**config.mk**
```make
export PLATFORM = asap7
export DESIGN_NAME = reg_scoreboard
export DESIGN_NICKNAME = d
export VERILOG_FILES = /design/src/rtl/reg_scoreboard.sv
export SDC_FILE = /design/constraint.sdc
export NUM_CORES = 1
export LEC_CHECK = 0
export BUFFER_PORTS_ARGS = -buffer_cell BUFx2_ASAP7_75t_R
export CELL_PAD_IN_SITES_DETAIL_PLACEMENT = 1
export CELL_PAD_IN_SITES_GLOBAL_PLACEMENT = 2
export CORE_AREA = 1 1 10.2 10.4
export CORNER = TC
export DETAILED_ROUTE_END_ITERATION = 10
export DIE_AREA = 0 0 11.2 11.4
export HOLD_SLACK_MARGIN = 3.0
export PLACE_DENSITY_LB_ADDON = 0.05
export RECOVER_POWER = 50
export SLEW_MARGIN = 20
export SYNTH_ARGS = -nofsm -noshare
export SYNTH_HDL_FRONTEND = slang
export SYNTH_SLANG_ARGS = --single-unit
```
**constraint.sdc**
```tcl
# times in ps, capacitances in fF
create_clock -name clk -period 390 [get_ports clk]
set_input_delay 78 -clock clk [delete_from_list [all_inputs] [get_ports clk]]
set_output_delay 78 -clock clk [all_outputs]
set_load 5 [all_outputs]
```
**src/rtl/reg_scoreboard.sv**
```systemverilog
`default_nettype none
// ============================================================================
// Module   : reg_scoreboard
// Brief    : Per-register pending-write scoreboard. Stalls decode while a
//            consumed operand still has a non-forwardable result in flight,
//            and keeps a saturating count of stall cycles.
// Revision : 1.0  initial release
// ============================================================================
module reg_scoreboard #(
  parameter int NREG = 8,
  parameter int AW   = 3,
  parameter int LW   = 2,
  parameter int SCW  = 16
) (
  input  logic            clk,
  input  logic            rst,
  input  logic            issue_valid,
  input  logic            issue_wb,
  input  logic [AW-1:0]   issue_dest,
  input  logic [LW-1:0]   issue_lat,
  input  logic            src_used,
  input  logic [AW-1:0]   chk_src,
  input  logic            dest_used,
  input  logic [AW-1:0]   chk_dest,
  input  logic            flush,
  output logic            stall,
  output logic [NREG-1:0] busy_vec,
  output logic [SCW-1:0]  stall_count
);

  localparam logic [SCW-1:0] c_cnt_max = {SCW{1'b1}};

  // Cycles remaining until each register's in-flight result is forwardable.
  logic [LW-1:0] r_pend [NREG];
  logic [SCW-1:0] r_stall_count;

  logic w_src_busy;
  logic w_dest_busy;
  logic w_stall;
  logic w_accept;

  // Hazard check uses only registered state and the check inputs, so issue
  // acceptance never feeds back into stall.
  always_comb begin
    w_src_busy  = src_used  && (r_pend[chk_src]  != '0);
    w_dest_busy = dest_used && (r_pend[chk_dest] != '0);
    w_stall     = w_src_busy || w_dest_busy;
    w_accept    = issue_valid && !w_stall && !flush;
  end

  // Pending counters: flush clears, an accepted write reloads (younger write
  // wins over an older countdown), otherwise count down to zero.
  always_ff @(posedge clk or posedge rst) begin
    if (rst) begin
      for (int r = 0; r < NREG; r++) begin
        r_pend[r] <= '0;
      end
    end else begin
      for (int r = 0; r < NREG; r++) begin
        if (flush) begin
          r_pend[r] <= '0;
        end else if (w_accept && issue_wb && (issue_dest == AW'(r))) begin
          r_pend[r] <= issue_lat;
        end else if (r_pend[r] != '0) begin
          r_pend[r] <= r_pend[r] - LW'(1);
        end
      end
    end
  end

  // Saturating stall-cycle counter; only reset clears it, not flush.
  always_ff @(posedge clk or posedge rst) begin
    if (rst) begin
      r_stall_count <= '0;
    end else if (w_stall && (r_stall_count != c_cnt_max)) begin
      r_stall_count <= r_stall_count + SCW'(1);
    end
  end

  // Busy flags are a straight reduction of each pending counter.
  generate
    for (genvar g = 0; g < NREG; g++) begin : g_busy
      assign busy_vec[g] = |r_pend[g];
    end
  endgenerate

  assign stall       = w_stall;
  assign stall_count = r_stall_count;

endmodule
`default_nettype wire

```
# Yosys cells after proc, flatten, opt, wreduce, memory -nomap -nowiden
# Cells that the tools add are included.
# word_totals
inputBits	18
elab_cells	104
ff_bits	32
output_inout_bits	25
# op_classes
n_reduce_logical	44
order_cmp	2
bitwise	2
eq_ne	8
addsub	9
muxes	30
# ops
op	count
2-to-1 mux 2 bit	28
nonzero test 3 bit	8
nonzero test 2 bit	10
adder 16 x 1 -> 16 bit, second input constant	1
!= test 16 bit, second input constant	1
OR reduction 2 bit	8
subtractor 2 x 1 -> 2 bit, second input constant	8
logical AND 1 bit	14
binary-select mux 2 bit (select 3 bit)	2
equality test 3 bit, second input constant	4
greater-or-equal comparator 4 bit, second input constant	2
inverter 3 -> 4 bit	2
equality test 3 x 2 -> 1 bit, second input constant	2
equality test 3 x 1 -> 1 bit, second input constant	1
zero test 3 bit	1
zero test 1 bit	2
logical OR 1 bit	1

# Longest topological paths before layout
# Gate-level depths: netlist of run 1.
# depth
word_depth	14
ltp_mapped	9
depth_no_buf	8

# Least setup slack after synthesis of run 1
# OpenSTA, ideal clock, no wires.
# synth_timing
path_type	reg2reg
startpoint	register r_stall_count[1] (netlist: stall_count[1])
endpoint	register r_stall_count[12] (netlist: stall_count[12])
stages_incl_launch_ff	9
slack_ps	23.9
t_required_ps	361.4
setup_time_ps	28.6
synth_period_minus_slack_ps	366.1
path_buffers	1
t_arrival_ps	337.5
path_cell_list	DFFASRHQNx1 > OR5x1 > OR3x1 > OR4x1 > OR3x1 > OR3x2 > BUFx6f > AND3x2 > XNOR2x1
# synth_between
elab_chain_cells	2
elab_cells_between_ends	3
classes_between	1 x add/sub; 1 x eq/ne; 1 x reduce/logical
# synth_lines
item	line	text
start: declaration	35	logic [SCW-1:0] r_stall_count;
start signal: assignment	76	r_stall_count <= r_stall_count + SCW'(1);
branches (longest 2 deep; another with adder 16 x 1 -> 16 bit)	-	
# Parallel ways; which one is timed is not known.
# A chain may end at the register's enable or synchronous reset.

# Worst setup path after layout of run 1
# layout_timing
startpoint	register r_stall_count[4] (netlist: stall_count[4])
endpoint	register r_stall_count[14] (netlist: stall_count[14])
# Same word-level chain as after synthesis.

==> out/metrics.csv, run 1 <==
stage,metric,value,unit
power,P_leak,26.7,nW
critical_path,worst r2r src,stall_count[4],
synthesis,ranking of synthesized cells by area,"DFFASRHQNx1 (41%), OR3x1 (7.4%), INVx1 (6.2%)",
synthesis,Synth area leader,DFFASRHQNx1,
sta,Slew Limit Headroom,0.566,
global_routing,gr ovfl total,0,
critical_path,cell depth of the worst setup path,7,
final_layout,fillers,599,
power,Power Dens Cells,8260,nW/um^2
critical_path,"delay-heaviest family, CP",simple AND/OR/NAND/NOR gates,
critical_path,Critical Path End Type,flip-flop,
synthesis,YS warnings,1,
sta,Hold WS,59.7,ps
floorplan,Starting Density,0.354,
global_routing,largest net degree at the start of global routing,33,
sta,Max Slew Vio Count,0,
floorplan,row count,34,
synthesis,Synth top area share,0.409,
clocking,CTS tree,done,
final_layout,nets,327,
synthesis,Mean Syn Cell Area,0.134,sq um
floorplan,Die Y,11.4,um
synthesis,Mapped Area,29.7,sq um
synthesis,Syn Inst Count,221,
routing,vias,2229,
routing,routed vias/inst,5.90,
clocking,Sinks on Clock Net,32,
routing,First-pass DRT Iterations,3,
sta,FMAX,2650,MHz
clocking,CTS Buffer Depth,2,
critical_path,worst-path maximum fanout,15,
floorplan,CORE AREA,83.8,sq um
place,detailed placement HPWL,495,um
final_layout,share of cells above drive strength 1,0.303,
critical_path,reg2reg end,stall_count[14],
job,max cap viols,0,
critical_path,flop2flop setup slack,13,ps
routing,post-route ant nets,0,
sta,Hold Fails Final Rpt,0,
floorplan,Ports,43,
global_routing,vias in the first global route,2294,
critical_path,reg2reg path depth,7,
place,Final Wtd Congestion,0.526,
final_layout,n_diodes,0,
clocking,clock slew at reported path FFs,33,ps
sta,worst-margin pin slew,139,ps
critical_path,Worst Path Buf+Inv,0,
routing,WL per Instance,1.71,um
critical_path,critical path launch point type,flip-flop,
critical_path,Worst EP arrival,413,ps
critical_path,Crit Path Class,reg2reg,
critical_path,Worst path slowest cell,DFFASRHQNx1,
sta,Final Critical Period,377,ps
critical_path,Worst EP required,426,ps
synthesis,Synth cell types,30,
floorplan,die area,128,sq um
sta,final setup fails,0,
power,Peak VDD IR,1.58,mV
clocking,Max H-tree Level,2,
critical_path,max incr delay on CP,65,ps
sta,fin crit share,0.967,
sta,Setup Skew,4.84,ps
min_path,Hold WC Path Type,reg2reg,
critical_path,CP cell instances,OR5x1 -> OR3x1 -> OR4x1 -> OR3x1 -> OR3x2 -> AND5x1 -> XNOR2x2,
clocking,CTS Buf Count,5,
global_routing,total global-route track usage,0.0647,
global_routing,first-pass GRT wire length,1050,um
sta,RSZ-0062 raised after global routing,no,
clocking,latest clock arrival within the worst-skew pair,52,ps
synthesis,register bit total from synthesis,32,
routing,final WL,648,um
min_path,hold path start,stall_count[12],
sta,final setup TNS,0,ps
clocking,# hold bufs at CTS,0,
synthesis,part of the Yosys area used for sequential elements,0.409,
floorplan,Die Wd,11.2,um
min_path,WHS Endpoint,stall_count[12],
clocking,Root Buffer,BUFx2,
place,I/O Buffers,42,
status,status,completed,
critical_path,cell mode on critical path,OR3x1,
routing,Remaining DRCs,0,
min_path,hold path cells,1,
final_layout,Syn-to-layout area delta,26.2,%
routing,Starting DRT DRC Count,29,
==> registers in the layout, indices dropped and copies added, names as in the netlist <==
register / count
stall_count: 16
r_pend: 16
==> cell usage after synthesis <==
| master | instances |
|---|---|
| AOI211x1 | 2 |
| AO21x2 | 1 |
| NAND2x1 | 17 |
| OR4x2 | 1 |
| AOI21x1 | 2 |
| OAI21x1 | 12 |
| AND3x2 | 2 |
| TIEHIx1 | 1 |
| OR3x1 | 25 |
| NOR2x1 | 4 |
| BUFx3 | 1 |
| AND2x2 | 3 |
| OR5x1 | 1 |
| INVx1 | 42 |
| AND2x4 | 1 |
| BUFx6f | 1 |
| XNOR2x1 | 10 |
| OR3x2 | 1 |
| AND5x1 | 3 |
| OR4x1 | 11 |
| XNOR2x2 | 5 |
| AND4x1 | 7 |
| NAND3x1 | 2 |
| DFFASRHQNx1 | 32 |
| BUFx2 | 4 |
| OA211x2 | 8 |
| OR2x2 | 1 |
| AO21x1 | 4 |
| AND3x1 | 11 |
| AND4x2 | 6 |
==> final cells by class <==
| cell class | instances | area (sq um) | area share |
|---|---|---|---|
| clock buffer | 7 | 0.612 | 0.0163 |
| clock inverter | 1 | 0.0875 | 0.00233 |
| inverter | 42 | 1.85 | 0.0494 |
| multi-input combinational | 140 | 15.1 | 0.404 |
| sequential | 32 | 12.1 | 0.324 |
| tap | 68 | 1.98 | 0.0529 |
| tie | 32 | 1.40 | 0.0374 |
| timing repair buffer | 56 | 4.26 | 0.114 |
==> how the worst max path moves through the flow <==
| stage | from | slack, ps | endpoint |
|---|---|---|---|
| floorplan | stall_count[1] | 24 | stall_count[12] |
| global placement | stall_count[4] | 19 | stall_count[14] |
| detailed placement | stall_count[4] | 17 | stall_count[14] |
| CTS | r_pend[0] | 3 | stall |
| global route | stall_count[4] | 2 | stall_count[14] |
| finish | stall_count[4] | 13 | stall_count[14] |
==> repair_timing <==
action	in CTS	in global routing
endpoints found under the setup margin	0	1
resized for setup	0	2
setup buffers	0	3
==> where the power goes <==
part / internal (mW) / total (mW) / switching, mW
clock network: 0.0253 / 0.0599 / 0.0346
logic: 0.0560 / 0.138 / 0.0820
registers: 0.0969 / 0.111 / 0.0145
==> cell usage in the layout, fill, tap and decap left out <==
cell	n
AO21x1	4
NAND2x1	17
OA211x2	8
INVx1	41
INVx4	1
AND5x1	3
AND3x1	11
DFFASRHQNx1	32
OR2x2	1
BUFx3	12
AND2x4	1
AND3x2	2
OR4x1	11
AOI21x1	2
AND4x2	6
AOI211x1	2
AND4x1	7
NOR2x1	4
AND2x2	3
OR3x1	25
OAI21x1	12
OR3x2	1
OR5x1	1
TIEHIx1	32
BUFx8	1
INVx2	1
OR4x2	1
XNOR2x2	5
NAND3x1	2
XNOR2x1	10
BUFx2	50
AO21x2	1
==> stage by stage <==
stage / power [mW] / std cells / util / worst slack, ps / area, sq um
2_1_floorplan: 0.206 / 252 / - / 23.9 / 31.0
3_3_place_gp: 0.254 / 367 / 0.436 / 19.5 / 36.5
3_5_place_dp: 0.254 / 367 / 0.436 / 17.0 / 36.5
4_1_cts: 0.314 / 375 / 0.444 / 3.43 / 37.2
5_1_grt: 0.322 / 378 / 0.447 / 1.57 / 37.5
6_report: 0.309 / 378 / 0.447 / 12.7 / 37.5
==> cells by family (layout without fill, tap and decap cells) <==
kind of cell / Yosys count / after routing / share of synthesized area
flip-flops: 32 / 32 / 0.409
XOR/XNOR: 15 / 15 / 0.0860
AND/OR/NAND/NOR: 96 / 96 / 0.311
AO/OA/AOI/OAI: 29 / 29 / 0.113
buffers and inverters: 48 / 106 / 0.0796
other: 1 / 32 / 0.00147
==> layer usage <==
layer / share of wire / wire (um) / track usage
M4: 0.056 / 36 / 0.0197
M3: 0.54 / 347 / 0.140
M5: 0.040 / 26 / 0.0232
M6: 0 / 0 / 0
M2: 0.37 / 237 / 0.130
M7: 0 / 0 / 0
Power figures use the tool's default switching activity.
==> inputs of run 2 (changes only) <==
CORE_AREA = 1 1 9.9 10.1   (was 1 1 10.2 10.4)
DIE_AREA = 0 0 10.9 11.1   (was 0 0 11.2 11.4)
SKIP_LAST_GASP = 1   (was default)
clock period = 480 ps   (was 390 ps; I/O delays follow)
==> run 2 against run 1 <==
Compared with the run above:
- worst hold slack better by 0.86 ps
- clock skew down 0.067 ps
- clock-buffer cell count unchanged
- global-route usage about the same
- utilization up 1.5 points
- combinational power down 33%
- sequential cell count unchanged
- critical path depth unchanged
- clock power down 11%
- cell count down 3.7%
- critical endpoint is now stall
- highest routed layer unchanged
==> out/metrics.csv, run 2 (synthesis gave the netlist of run 1 again) <==
stage,metric,value,unit
routing,First-pass DRT Iterations,3,
power,P_leak,25.2,nW
job,max cap viols,0,
routing,wire length on M2,242,um
final_layout,n_diodes,0,
final_layout,"commonest non-fill, non-tap cell in the layout",BUFx2,
sta,RSZ-0062 raised after global routing,no,
routing,WL per Instance,1.68,um
sta,Final Critical Period,428,ps
place,detailed placement HPWL,465,um
floorplan,CORE AREA,78.9,sq um
clocking,latest clock arrival within the worst-skew pair,52,ps
clocking,Sinks on Clock Net,32,
min_path,Hold WC Path Type,reg2reg,
critical_path,worst r2r src,stall_count[1],
min_path,hold path start,stall_count[12],
sta,fin crit share,0.892,
critical_path,cell mode on critical path,OA211x2,
routing,vias,2160,
critical_path,CP cell instances,NAND3x1 -> OA211x2 -> OA211x2 -> AOI21x1 -> AND2x2 -> INVx1 -> BUFx2,
final_layout,fillers,556,
sta,Hold Fails Final Rpt,0,
final_layout,share of cells above drive strength 1,0.272,
clocking,CTS tree,done,
critical_path,Worst path slowest cell,DFFASRHQNx1,
clocking,post-CTS setup buffer count,0,
critical_path,Worst EP required,384,ps
routing,Top Layer Used,M5,
power,clock share of power,0.218,
sta,Setup Skew,4.77,ps
critical_path,Crit Path Class,reg2out,
sta,Max Slew Vio Count,0,
clocking,cts repair resizes,0,
critical_path,flop2flop setup slack,84,ps
final_layout,Syn-to-layout area delta,22.8,%
global_routing,first-pass GRT wire length,1020,um
power,switching power,0.104,mW
global_routing,vias in the first global route,2254,
floorplan,Ports,43,
min_path,hold path cells,1,
final_layout,final instance area,36.5,sq um
routing,routed vias/inst,5.93,
routing,M4 wire len,27,um
floorplan,row count,33,
global_routing,largest net degree at the start of global routing,33,
global_routing,total global-route track usage,0.0650,
floorplan,die area,121,sq um
routing,wire length on M3,319,um
clocking,Max H-tree Level,2,
critical_path,reg2reg end,stall_count[14],
clocking,# hold bufs at CTS,0,
final_layout,most frequent cells in the layout,"BUFx2 (48), INVx1 (42), DFFASRHQNx1 (32), TIEHIx1 (32), OR3x1 (25)",
critical_path,critical path launch point type,flip-flop,
sta,FMAX,2330,MHz
final_layout,nets,315,
routing,post-route ant nets,0,
place,Final Wtd Congestion,0.536,
routing,final WL,613,um
place,Post-Place Cell Area,35.7,sq um
sta,worst-margin pin slew,138,ps
global_routing,gr ovfl total,0,
critical_path,Worst EP arrival,332,ps
routing,Starting DRT DRC Count,38,
power,combinational share of power,0.377,
critical_path,reg2reg path depth,7,
routing,Remaining DRCs,0,
place,I/O Buffers,42,
power,Peak VDD IR,1.36,mV
critical_path,Critical Path End Type,primary output,
power,Final Power,0.244,mW
status,status,completed,
power,Sw Share,0.425,
floorplan,Die Y,11.1,um
power,Power Dens Cells,6690,nW/um^2
sta,final setup TNS,0,ps
critical_path,max incr delay on CP,87,ps
floorplan,Die Wd,10.9,um
min_path,WHS Endpoint,stall_count[12],
power,internal power,0.140,mW
clocking,CTS Buf Count,5,
sta,Slew Limit Headroom,0.569,
clocking,CTS Buffer Depth,2,
clocking,Root Buffer,BUFx2,
floorplan,Starting Density,0.376,
clocking,clock slew at reported path FFs,33,ps
power,part of the power in registers,0.405,
sta,final setup fails,0,
critical_path,worst-path maximum fanout,10,
## run 2: changes by cell type in the layout (fill, tap and decap cells not counted)
cell   change
BUFx3     -11
INVx3      +1
BUFx2      -2
INVx4      -1
BUFx8      +1
INVx1      +1
INVx2      -1
## run 2: layout make-up
type / count / area (sq um) / area share
multi-input cells: 140 / 15.1 / 0.416
flip-flops and latches: 32 / 12.1 / 0.333
repair buffers: 44 / 3.22 / 0.0884
well taps: 66 / 1.92 / 0.0528
inverters: 42 / 1.84 / 0.0504
tie cells: 32 / 1.40 / 0.0384
clock buffers: 7 / 0.714 / 0.0196
clock inverters: 1 / 0.0729 / 0.00200
## run 2: power by group through the flow
stage | logic (mW) | clock network, mW | registers (mW)
after floorplan | 0.0690 | 0 | 0.0985
after global placement | 0.0924 | 0 | 0.101
after detailed placement | 0.0927 | 0 | 0.101
after CTS | 0.0929 | 0.0550 | 0.0992
after global routing | 0.0963 | 0.0571 | 0.101
final | 0.0919 | 0.0533 | 0.0988
## run 2: worst max-delay path, delay by kind of cell (launching register included)
family / cells / cell delay (ps)
AO/OA/AOI/OAI: 3 / 83
AND/OR/NAND/NOR: 2 / 48
buffers and inverters: 2 / 60
flip-flops: 1 / 87
## run 2: metal layers
layer	GRT usage	vias to the layer above
M7	0	-
M6	0	0
M5	0.0202	0
M4	0.0191	26
M3	0.144	72
M2	0.131	1204
M1	-	858
## run 2: metrics by stage
| step | std cells | hold WS (ps) | util | setup slack, ps |
|---|---|---|---|---|
| finish | 364 | 60.5 | 0.462 | 51.7 |
| global placement | 356 | 61.9 | 0.452 | 71.2 |
| global route | 364 | 63.0 | 0.462 | 35.6 |
| floorplan | 252 | 59.5 | - | 110 |
| detailed placement | 356 | 62.4 | 0.452 | 69.1 |
| CTS | 364 | 61.3 | 0.462 | 50.7 |
## run 2: how the worst max path moves through the flow
stage	endpoint	startpoint	depth (start not counted)	slack [ps]
global placement	r_pend[6]	chk_dest[0]	10	71
detailed placement	stall_count[3]	chk_src[0]	10	69
CTS	stall	r_pend[0]	7	51
floorplan	stall	chk_dest[0]	7	110
finish	stall	r_pend[1]	7	52
global route	stall	r_pend[0]	7	36
